## src/rtl/stage_seq_pkg.sv

```systemverilog
// stage_seq_pkg: shared types and helpers for the stage sequencer.
//   - stage_seq_state_t : sequencer state encoding
//   - STAGE_SEQ_NUM_STAGES : default number of generator stages
//   - onehot_stage(idx) : expected generator stage vector for stage idx
package stage_seq_pkg;

  localparam int unsigned STAGE_SEQ_NUM_STAGES = 6;

  typedef enum logic [2:0] {
    ST_IDLE  = 3'd0,
    ST_START = 3'd1,
    ST_DWELL = 3'd2,
    ST_SHIFT = 3'd3,
    ST_DONE  = 3'd4,
    ST_ERR   = 3'd5
  } stage_seq_state_t;

  // Returned 32 bits wide; callers truncate to their own stage count.
  function automatic logic [31:0] onehot_stage(input logic [4:0] idx);
    onehot_stage = 32'd1 << idx;
  endfunction

endpackage

```

## src/rtl/stage_seq_dwell_timer.sv

```systemverilog
// stage_seq_dwell_timer: per-stage hold counter.
// Ports:
//   clk, rst   : clock, synchronous active-high reset
//   load       : clear the counter (held while not dwelling)
//   en         : counting enabled (sequencer is in DWELL)
//   dwell      : terminal count D; the stage is held D+1 cycles
//   first      : high in the first dwell cycle (count==0)
//   expire     : high in the last dwell cycle (count==D)
module stage_seq_dwell_timer #(
  parameter int DWELL_W = 4
) (
  input  logic               clk,
  input  logic               rst,
  input  logic               load,
  input  logic               en,
  input  logic [DWELL_W-1:0] dwell,
  output logic               first,
  output logic               expire
);

  logic [DWELL_W-1:0] count_r;

  assign first  = en & (count_r == {DWELL_W{1'b0}});
  assign expire = en & (count_r == dwell);

  // Dwell counter: cleared outside DWELL, stops at the terminal count.
  always_ff @(posedge clk) begin
    if (rst) begin
      count_r <= {DWELL_W{1'b0}};
    end else if (load) begin
      count_r <= {DWELL_W{1'b0}};
    end else if (en && !expire) begin
      count_r <= count_r + {{(DWELL_W-1){1'b0}}, 1'b1};
    end else begin
      count_r <= count_r;
    end
  end

endmodule

```

## src/rtl/stage_sequencer.sv

```systemverilog
// stage_sequencer: drives sc_start/sc_shift of a one-hot stage clock
// generator for a requested number of passes, holding each stage for a
// programmable dwell, and optionally watches sc_out for sequencing faults.
// Build option: define STAGE_CHECK_EN to enable the DWELL-entry one-hot
// check and the sticky ERR state; otherwise sc_out is ignored and err=0.
// Ports:
//   clk, rst              : clock, synchronous active-high reset
//   req_valid/req_ready   : run request handshake (ready only in IDLE)
//   req_passes, req_dwell : pass count and extra hold cycles per stage
//   abort                 : abandon the run / clear an error
//   sc_start, sc_shift    : registered strobes to the generator
//   sc_out                : generator's current one-hot stage vector
//   busy, done, err       : status (done is a one-cycle pulse)
//   cur_stage, pass_cnt   : stage being held, completed passes
module stage_sequencer
  import stage_seq_pkg::*;
#(
  parameter int NUM_STAGES = STAGE_SEQ_NUM_STAGES,
  parameter int PASS_W     = 8,
  parameter int DWELL_W    = 4
) (
  input  logic                          clk,
  input  logic                          rst,
  input  logic                          req_valid,
  output logic                          req_ready,
  input  logic [PASS_W-1:0]             req_passes,
  input  logic [DWELL_W-1:0]            req_dwell,
  input  logic                          abort,
  output logic                          sc_start,
  output logic                          sc_shift,
  input  logic [NUM_STAGES-1:0]         sc_out,
  output logic                          busy,
  output logic                          done,
  output logic                          err,
  output logic [$clog2(NUM_STAGES)-1:0] cur_stage,
  output logic [PASS_W-1:0]             pass_cnt
);

  localparam int SW = $clog2(NUM_STAGES);
  localparam logic [SW-1:0] LAST_STAGE = SW'(NUM_STAGES - 1);

  localparam logic [2:0] S_IDLE  = ST_IDLE;
  localparam logic [2:0] S_START = ST_START;
  localparam logic [2:0] S_DWELL = ST_DWELL;
  localparam logic [2:0] S_SHIFT = ST_SHIFT;
  localparam logic [2:0] S_DONE  = ST_DONE;
`ifdef STAGE_CHECK_EN
  localparam logic [2:0] S_ERR   = ST_ERR;
`endif

  logic [2:0]         state_r, next_s;
  logic [PASS_W-1:0]  passes_r, pass_cnt_r;
  logic [DWELL_W-1:0] dwell_r;
  logic [SW-1:0]      cur_stage_r;
  logic               req_ready_r, sc_start_r, sc_shift_r, busy_r, done_r, err_r;
  logic               accept_s, first_s, expire_s, stage_bad_s, last_pass_s;

  assign accept_s    = (state_r == S_IDLE) && req_valid && !abort;
  assign last_pass_s = ((pass_cnt_r + {{(PASS_W-1){1'b0}}, 1'b1}) == passes_r);

  stage_seq_dwell_timer #(.DWELL_W(DWELL_W)) u_timer (
    .clk    (clk),
    .rst    (rst),
    .load   (state_r != S_DWELL),
    .en     (state_r == S_DWELL),
    .dwell  (dwell_r),
    .first  (first_s),
    .expire (expire_s)
  );

`ifdef STAGE_CHECK_EN
  assign stage_bad_s = first_s &&
                       (sc_out != NUM_STAGES'(onehot_stage(5'(cur_stage_r))));
`else
  logic unused_ok_s;
  assign unused_ok_s = ^{sc_out, first_s};
  assign stage_bad_s = 1'b0;
`endif

  // Next-state logic; abort overrides everything outside IDLE.
  always_comb begin
    next_s = state_r;
    case (state_r)
      S_IDLE: begin
        if (accept_s) begin
          next_s = (req_passes == {PASS_W{1'b0}}) ? S_DONE : S_START;
        end else begin
          next_s = S_IDLE;
        end
      end
      S_START: next_s = S_DWELL;
      S_DWELL: begin
`ifdef STAGE_CHECK_EN
        if (stage_bad_s) begin
          next_s = S_ERR;
        end else
`endif
        if (expire_s) begin
          if (cur_stage_r != LAST_STAGE) begin
            next_s = S_SHIFT;
          end else begin
            next_s = last_pass_s ? S_DONE : S_START;
          end
        end else begin
          next_s = S_DWELL;
        end
      end
      S_SHIFT: next_s = S_DWELL;
      S_DONE:  next_s = S_IDLE;
`ifdef STAGE_CHECK_EN
      S_ERR:   next_s = S_ERR;
`endif
      default: next_s = S_IDLE;
    endcase
    if (abort && (state_r != S_IDLE)) begin
      next_s = S_IDLE;
    end else begin
      next_s = next_s;
    end
  end

  // State, run context and Moore outputs registered from the next state.
  always_ff @(posedge clk) begin
    if (rst) begin
      state_r     <= S_IDLE;
      passes_r    <= {PASS_W{1'b0}};
      dwell_r     <= {DWELL_W{1'b0}};
      pass_cnt_r  <= {PASS_W{1'b0}};
      cur_stage_r <= {SW{1'b0}};
      req_ready_r <= 1'b1;
      sc_start_r  <= 1'b0;
      sc_shift_r  <= 1'b0;
      busy_r      <= 1'b0;
      done_r      <= 1'b0;
      err_r       <= 1'b0;
    end else begin
      state_r     <= next_s;
      req_ready_r <= (next_s == S_IDLE);
      sc_start_r  <= (next_s == S_START);
      sc_shift_r  <= (next_s == S_SHIFT);
      busy_r      <= (next_s == S_START) || (next_s == S_DWELL) || (next_s == S_SHIFT);
      done_r      <= (next_s == S_DONE);
`ifdef STAGE_CHECK_EN
      err_r       <= (next_s == S_ERR);
`else
      err_r       <= 1'b0;
`endif
      if (accept_s) begin
        passes_r   <= req_passes;
        dwell_r    <= req_dwell;
        pass_cnt_r <= {PASS_W{1'b0}};
      end else if ((state_r == S_DWELL) && expire_s && !stage_bad_s && !abort &&
                   (cur_stage_r == LAST_STAGE)) begin
        pass_cnt_r <= pass_cnt_r + {{(PASS_W-1){1'b0}}, 1'b1};
      end else begin
        pass_cnt_r <= pass_cnt_r;
      end
      // Stage index advances only when a shift really completes.
      if (accept_s || (next_s == S_START)) begin
        cur_stage_r <= {SW{1'b0}};
      end else if ((state_r == S_SHIFT) && (next_s == S_DWELL)) begin
        cur_stage_r <= cur_stage_r + {{(SW-1){1'b0}}, 1'b1};
      end else begin
        cur_stage_r <= cur_stage_r;
      end
    end
  end

  assign req_ready = req_ready_r;
  assign sc_start  = sc_start_r;
  assign sc_shift  = sc_shift_r;
  assign busy      = busy_r;
  assign done      = done_r;
  assign err       = err_r;
  assign cur_stage = cur_stage_r;
  assign pass_cnt  = pass_cnt_r;

endmodule

```

## config.mk

```make
export PLATFORM = ihp-sg13g2
export DESIGN_NAME = stage_sequencer
export DESIGN_NICKNAME = d
export VERILOG_FILES = /design/src/rtl/stage_seq_pkg.sv /design/src/rtl/stage_seq_dwell_timer.sv /design/src/rtl/stage_sequencer.sv
export SDC_FILE = /design/constraint.sdc
export NUM_CORES = 1
export LEC_CHECK = 0
export BUFFER_PORTS_ARGS = -buffer_cell sg13g2_buf_2
export CORE_MARGIN = 20
export CORE_UTILIZATION = 28
export DETAILED_ROUTE_END_ITERATION = 16
export PLACE_DENSITY = 0.57
export SETUP_SLACK_MARGIN = 0.2
export SYNTH_ARGS = -nofsm -noshare
export SYNTH_HDL_FRONTEND = slang
export SYNTH_SLANG_ARGS = --single-unit
```

## constraint.sdc

```tcl
create_clock -name clk -period 1.2 [get_ports clk]
set_input_delay 0.18 -clock clk [delete_from_list [all_inputs] [get_ports clk]]
set_output_delay 0.18 -clock clk [all_outputs]
set_load 0.01 [all_outputs]
```

==> results of run 1 <==
## power by group through the flow
stage	logic, mW	registers (mW)	clock network, mW
6_report	0.208	1.59	0.584
3_5_place_dp	0.176	1.61	0
4_1_cts	0.187	1.59	0.604
2_1_floorplan	0.107	1.61	0
5_1_grt	0.233	1.60	0.655
3_3_place_gp	0.175	1.61	0
## final cells by class
| class | count | area (sq um) |
|---|---|---|
| multi-input cells | 156 | 1633 |
| repair buffers | 82 | 780.2 |
| clock inverters | 6 | 32.66 |
| tie cells | 35 | 254.0 |
| fillers | 774 | 6933 |
| inverters | 5 | 27.22 |
| flip-flops and latches | 34 | 1684 |
| clock buffers | 10 | 137.9 |
## Yosys cell counts
| cell type | number |
|---|---|
| o21ai_1 | 3 |
| a21oi_1 | 18 |
| nand3_1 | 10 |
| nor3_1 | 9 |
| and4_1 | 6 |
| nand4_1 | 1 |
| a221oi_1 | 3 |
| nor2_2 | 3 |
| nand2b_1 | 3 |
| and2_1 | 8 |
| nand3b_1 | 2 |
| inv_1 | 5 |
| nor4_2 | 2 |
| buf_2 | 1 |
| buf_1 | 7 |
| nor2_1 | 16 |
| a21o_1 | 1 |
| tielo | 1 |
| or2_1 | 2 |
| xor2_1 | 16 |
| a22oi_1 | 1 |
| and3_1 | 1 |
| dfrbpq_1 | 34 |
| xnor2_1 | 8 |
| nand2_1 | 33 |
| nor2b_1 | 7 |
| tiehi | 1 |
| nor4_1 | 3 |
## metal layers
layer,track usage,share of wire,up-vias
Metal5,0,0,-
Metal4,0,0.016,0
Metal3,0.07149,0.44,20
Metal2,0.1012,0.54,658
Metal1,-,-,923
## worst max-delay path by stage
stage                                   from      endpoint  slack, ns  cells past startpoint
after global placement           pass_cnt[0]      sc_start      -0.02                      6
after CTS                        pass_cnt[3]  cur_stage[2]      -0.02                      6
after detailed placement         pass_cnt[3]      sc_start      -0.04                      6
after floorplan           u_timer.count_r[0]   pass_cnt[5]      -0.02                      6
after global routing             pass_cnt[3]  cur_stage[2]      -0.13                      8
final                            pass_cnt[0]  cur_stage[2]      -0.05                      8
## cells by family (layout without fill, tap and decap cells)
logic type,Yosys count,after routing,synth area share
other cells,2,35,0.004362
buf+inv,13,103,0.02617
compound gates,26,26,0.07742
flops,34,34,0.5006
xor+xnor,24,24,0.1047
simple gates,106,106,0.2868
## cell usage in the layout, fill, tap and decap left out, types with 6 or more instances in the layout
cell type,instances
buf_2,41
xnor2_1,8
tiehi,34
buf_4,13
nor2_1,16
nand2_2,7
dfrbpq_1,24
and2_1,7
buf_1,33
a21oi_1,16
nand2_1,26
dfrbpq_2,10
xor2_1,16
inv_1,11
nand3_1,10
nor2b_1,6
## registers in the layout, summed over array words and instances (netlist names)
name,count
passes_r,8
sc_shift,1
sc_start,1
req_ready,1
dwell_r,4
busy,1
pass_cnt,8
u_timer.count_r,4
cur_stage,3
state_r,3
## what timing repair did
action / CTS / global route
hold buffers: 0 / 0
cloned: 0 / 0
pin swaps: 7 / 9
gates resized for setup: 10 / 27
setup endpoints to repair: 32 / 29
setup buffers: 9 / 6
## metrics by stage
step / power, mW / instance area [sq um]
2_1_floorplan: 1.717 / 3593
3_3_place_gp: 1.786 / 4097
3_5_place_dp: 1.788 / 4097
4_1_cts: 2.386 / 4371
5_1_grt: 2.485 / 4549
6_report: 2.387 / 4549
## worst max-delay path, stage by stage, from the launching register on
cell	delay [ns]
dfrbpq_2	0.19
buf_4	0.11
and2_1	0.12
xor2_1	0.11
a221oi_1	0.09
nor4_2	0.18
buf_2	0.13
a21oi_2	0.09
nor3_2	0.10
==> flow_summary.toml, run 1 <==
[floorplanning]
coreArea_sq_um = 11480
nWellTaps = 0
row_count = 28
io_pins = 39
fp.dieH_microns = 149.0
fp.dieW_microns = 149.0
start_util = 0.2898
die_area_sq_um = 22210

[synth]
postSynthCellCount = 205
ys_seq_area_frac = 0.5006
synth_top_area_share = 0.5006
synth_area_leaders = "dfrbpq_1 50%, nand2_1 7.2%, xor2_1 7.0%, a21oi_1 4.9%, nor2_1 3.5%"
yosysUniqueCellTypes = 28
ys_ff_latch = 34
ys_warn_count = 1
syn_avg_cell_area_sq_um = 16.23
yosys.area.top_type = "dfrbpq_1"
synth_area_sq_um = 3328

[clocking]
root_buffer = "buf_4"
clk_path_buf_depth = 2
cts_tree = "built"
clkSlewWorstSetupHoldPaths_ns = 0.04
cts_sinks = 34
clock_latency_ns = 0.23
htreeDepth = 3
cts-buffers-inserted = 9

[place]
portBuffers = 31
place_inst = 297
dp_slack_ns = -0.03942
gp_routability_congestion = 0.5021
place_hpwl_microns = 4946

[cells_and_area]
nNetsFinal = 345
utilization = 0.3962
fin_cells = 328
syn2layout_area_growth_pct = 36.70
num_antenna_cells = 0
drive_gt1_frac = 0.2774

[timing]
slew_violations = 0
finalHoldViolCount = 0
fin_crit_ns = 1.247
finClkSkew_ns = 0.004991
max-slew-margin-rel = 0.9245
min_period_over_period = 1.040
fin_tns_setup_ns = -0.1086
setup_violations = 6
hold-worst-slack_ns = 0.1207
rsz0062_at_grt = "yes"
drv_fanout = 0
worst_slack_ns = -0.04748
worstMarginPinSlew_ns = 0.1893
fmax_mhz = 801.6

[global_routing]
track_usage = 0.04233
grt_pass1_vias = 1724
grt_max_degree = 9
grt_antenna_before_repair = 0
overflow = 0
grt_pass1_wl_microns = 10170

[routing]
firstDrtPassIters = 4
routed_wl_microns = 6553
wirelength_metal2_microns = 3538
drc = 0
ant_nets = 0
vias_per_cell = 4.881
route.metal3.wl_microns = 2906
route.metal4.wl_microns = 107
drt_iter0_drc = 54
vias = 1601
wl_per_cell_microns = 19.98

[power_and_ir_drop]
seq_power_share = 0.668
power.share.clock = 0.245
switchingPower_mw = 0.4124
combPwrFrac = 0.087
p_int_mw = 1.974
power_leakage_nw = 445.0
peakVddDrop_mv = 6.280
powerDensity_nw_per_um2 = 524.8
power.share.switching = 0.1728

[worst_setup_path]
setup.worst_path.class = "register to register"
crit_path_max_fanout = 8
critPathArrivalTime_ns = 1.35
r2r_setup_slack_ns = -0.05
crit_path_end_kind = "register"
reg2reg_to = "cur_stage[2]"
reg2regPathDepth = 8
r2r-start = "pass_cnt[0]"
required_ns = 1.30
worstSetupStartpointType = "register"

[hold_path]
hold_path_depth = 3
holdPathEnd = "dwell_r[1]"
hp-class = "primary input to register"
holdCritStartpoint = "req_dwell[1]"

[flow_run]
maxCapViolCount = 0

[outcome]
status = "finished with violations"
violations = "negative setup slack"
Note: power is estimated with default switching activity, not from simulation.
==> run 2, diff against run 1 <==
--- a/config.mk
+++ b/config.mk
@@ -5,6 +5,7 @@
 export SDC_FILE = /design/constraint.sdc
 export NUM_CORES = 1
 export LEC_CHECK = 0
+export ABC_AREA = 1
 export BUFFER_PORTS_ARGS = -buffer_cell sg13g2_buf_2
 export CORE_MARGIN = 20
 export CORE_UTILIZATION = 28
==> flow_summary.toml, run 2 <==
[floorplanning]
die_area_sq_um = 22130
fp.dieW_microns = 148.8
coreArea_sq_um = 11480
row_count = 28
start_util = 0.2886
fp.dieH_microns = 148.8
io_pins = 39
nWellTaps = 0

[power_and_ir_drop]
combPwrFrac = 0.086
peakVddDrop_mv = 5.544
seq_power_share = 0.667
power.share.clock = 0.247
switchingPower_mw = 0.4207
power.share.switching = 0.1751
powerDensity_nw_per_um2 = 508.5
p_int_mw = 1.981
power_leakage_nw = 436.5

[place]
portBuffers = 31
place_hpwl_microns = 4952
gp_routability_congestion = 0.4989
place_inst = 335

[clocking]
cts_sinks = 34
clk_path_buf_depth = 2
htreeDepth = 3
cts_tree = "built"
clock_latency_ns = 0.22
cts-buffers-inserted = 9
clkSlewWorstSetupHoldPaths_ns = 0.04
root_buffer = "buf_4"

[synth]
ys_ff_latch = 34
synth_comb_area_leader = "simple AND/OR/NAND/NOR gates"
netlist_top_cells_count = "37 x nand2_1, 35 x inv_1, 34 x dfrbpq_1"
synth-simple-area-share = 0.2623
postSynthCellCount = 228
synth_xor_area_frac = 0.04381
synth_top_area_share = 0.5027
synth_area_sq_um = 3313
ys_seq_area_frac = 0.5027
yosys.area.top_type = "dfrbpq_1"
yosysUniqueCellTypes = 24
syn_avg_cell_area_sq_um = 14.53
synth_flop_cell = "dfrbpq_1"
synthMuxAreaShare = 0
synth.most_common_cell = "nand2_1"
synth_area_leaders = "dfrbpq_1 50%, nand2_1 8.1%, inv_1 5.8%, a21oi_1 5.8%, o21ai_1 4.7%"
ys_warn_count = 1
synth_compound_area_frac = 0.1112

[cells_and_area]
utilization = 0.4115
nNetsFinal = 386
fin_cells = 369
drive_gt1_frac = 0.3252
regArea_sq_um = 1684
multi_input_area_sq_um = 1508
num_antenna_cells = 0
final_common_cell = "buf_1"
fill_cells = 763
syn2layout_area_growth_pct = 42.61
most-common-layout-cells = "51 x buf_1, 42 x buf_2, 34 x inv_1, 34 x tiehi, 25 x nand2_1"

[routing]
vias = 1674
routed_wl_microns = 6533
wl_per_cell_microns = 17.70
drc = 0
vias_per_cell = 4.537
drt_iter0_drc = 49
firstDrtPassIters = 4
wirelength_metal2_microns = 3845
route.metal4.wl_microns = 72
route.metal3.wl_microns = 2615
ant_nets = 0

[global_routing]
track_usage = 0.04215
grt_pass1_wl_microns = 10150
overflow = 0
grt_max_degree = 9
grt_pass1_vias = 1753
grt_antenna_before_repair = 0

[worst_setup_path]
required_ns = 1.30
crit_path_end_kind = "register"
crit_path_max_fanout = 6
critPathArrivalTime_ns = 1.47
setup.worst_path.class = "register to register"
cp_slowest_cell = "dfrbpq_2"
crit_top_cell = "nand2_2"
worstSetupStartpointType = "register"
critical_path.cell_chain = "buf_4, nand2_2, nand2b_1, nand2_1, nand2_1, nand2_1, nor2_2, nand2_1, nor2_1, nand2_1, nor2_2, nand2_2, nand2_2, nand2_2, nand2_2, nand2_2, nor2b_2"
max_stage_delay_ns = 0.19

[hold_path]
hp-class = "primary input to register"

[timing]
worst_slack_ns = -0.1717
rsz0062_at_grt = "yes"
worstMarginPinSlew_ns = 0.2889
fin_tns_setup_ns = -1.271
finClkSkew_ns = 0.005821
finalHoldViolCount = 0
drv_fanout = 0
fin_crit_ns = 1.372
fmax_mhz = 729.0
setup_violations = 13
slew_violations = 0
min_period_over_period = 1.143
max-slew-margin-rel = 0.8848

[flow_run]
maxCapViolCount = 0

[outcome]
violations = "negative setup slack"
status = "finished with violations"
[run 2: power groups by stage]
stage | registers (mW) | logic (mW) | clock network (mW)
5_1_grt | 1.60 | 0.233 | 0.677
6_report | 1.60 | 0.208 | 0.594
2_1_floorplan | 1.62 | 0.103 | 0
3_5_place_dp | 1.62 | 0.165 | 0
4_1_cts | 1.60 | 0.182 | 0.622
3_3_place_gp | 1.62 | 0.163 | 0
[run 2: critical path: cells and delay by family (launching register included)]
kind	cells	cell delay, ns
simple gates	16	0.94
buf+inv	1	0.11
flops	1	0.19
[run 2: layout make-up]
type	count	share of cell area
clock buffer	10	0.02919
multi-input combinational	150	0.3191
clock inverter	6	0.006912
tie	35	0.05376
sequential	34	0.3564
inverter	36	0.04455
timing repair buffer	98	0.1901
[run 2: cell families after synthesis]
group	after synthesis
AND/OR/NAND/NOR	100
other	2
AO/OA/AOI/OAI	40
buffers and inverters	42
flip-flops	34
XOR/XNOR	10
[run 2: final timing paths]
| path | from | to | slack [ns] | depth (start not counted) |
|---|---|---|---|---|
| max | pass_cnt[0] | cur_stage[0] | -0.17 | 17 |
| min | req_dwell[3] | dwell_r[3] | 0.16 | 3 |
| max reg2reg | pass_cnt[0] | cur_stage[0] | -0.17 | 17 |
| min reg2reg | dwell_r[2] | dwell_r[2] | 0.30 | 2 |
[run 2: timing repair]
| item | CTS | global route |
|---|---|---|
| hold endpoints to repair | 0 | 0 |
| resized for setup | 32 | 17 |
| hold buffers | 0 | 0 |
| pin swaps | 7 | 11 |
| gates cloned | 0 | 0 |
| setup buffers | 11 | 7 |
| endpoints found under the setup margin | 33 | 33 |
[run 2: metrics by stage]
| step | power, mW | hold slack [ns] | worst slack [ns] | cell area (sq um) |
|---|---|---|---|---|
| final | 2.402 | 0.1575 | -0.1717 | 4725 |
| after floorplan | 1.721 | 0.2737 | -0.1021 | 3605 |
| after global routing | 2.511 | 0.1428 | -0.3562 | 4725 |
| after global placement | 1.780 | 0.2914 | -0.1437 | 4202 |
| after CTS | 2.404 | 0.1463 | -0.1826 | 4561 |
| after detailed placement | 1.782 | 0.2938 | -0.1727 | 4202 |
[run 2: routing by layer]
layer	global-route usage	vias to the layer above	part of all wire
Metal4	0	0	0.011
Metal2	0.1035	665	0.59
Metal1	-	998	-
Metal3	0.06913	11	0.40
Metal5	0	-	0
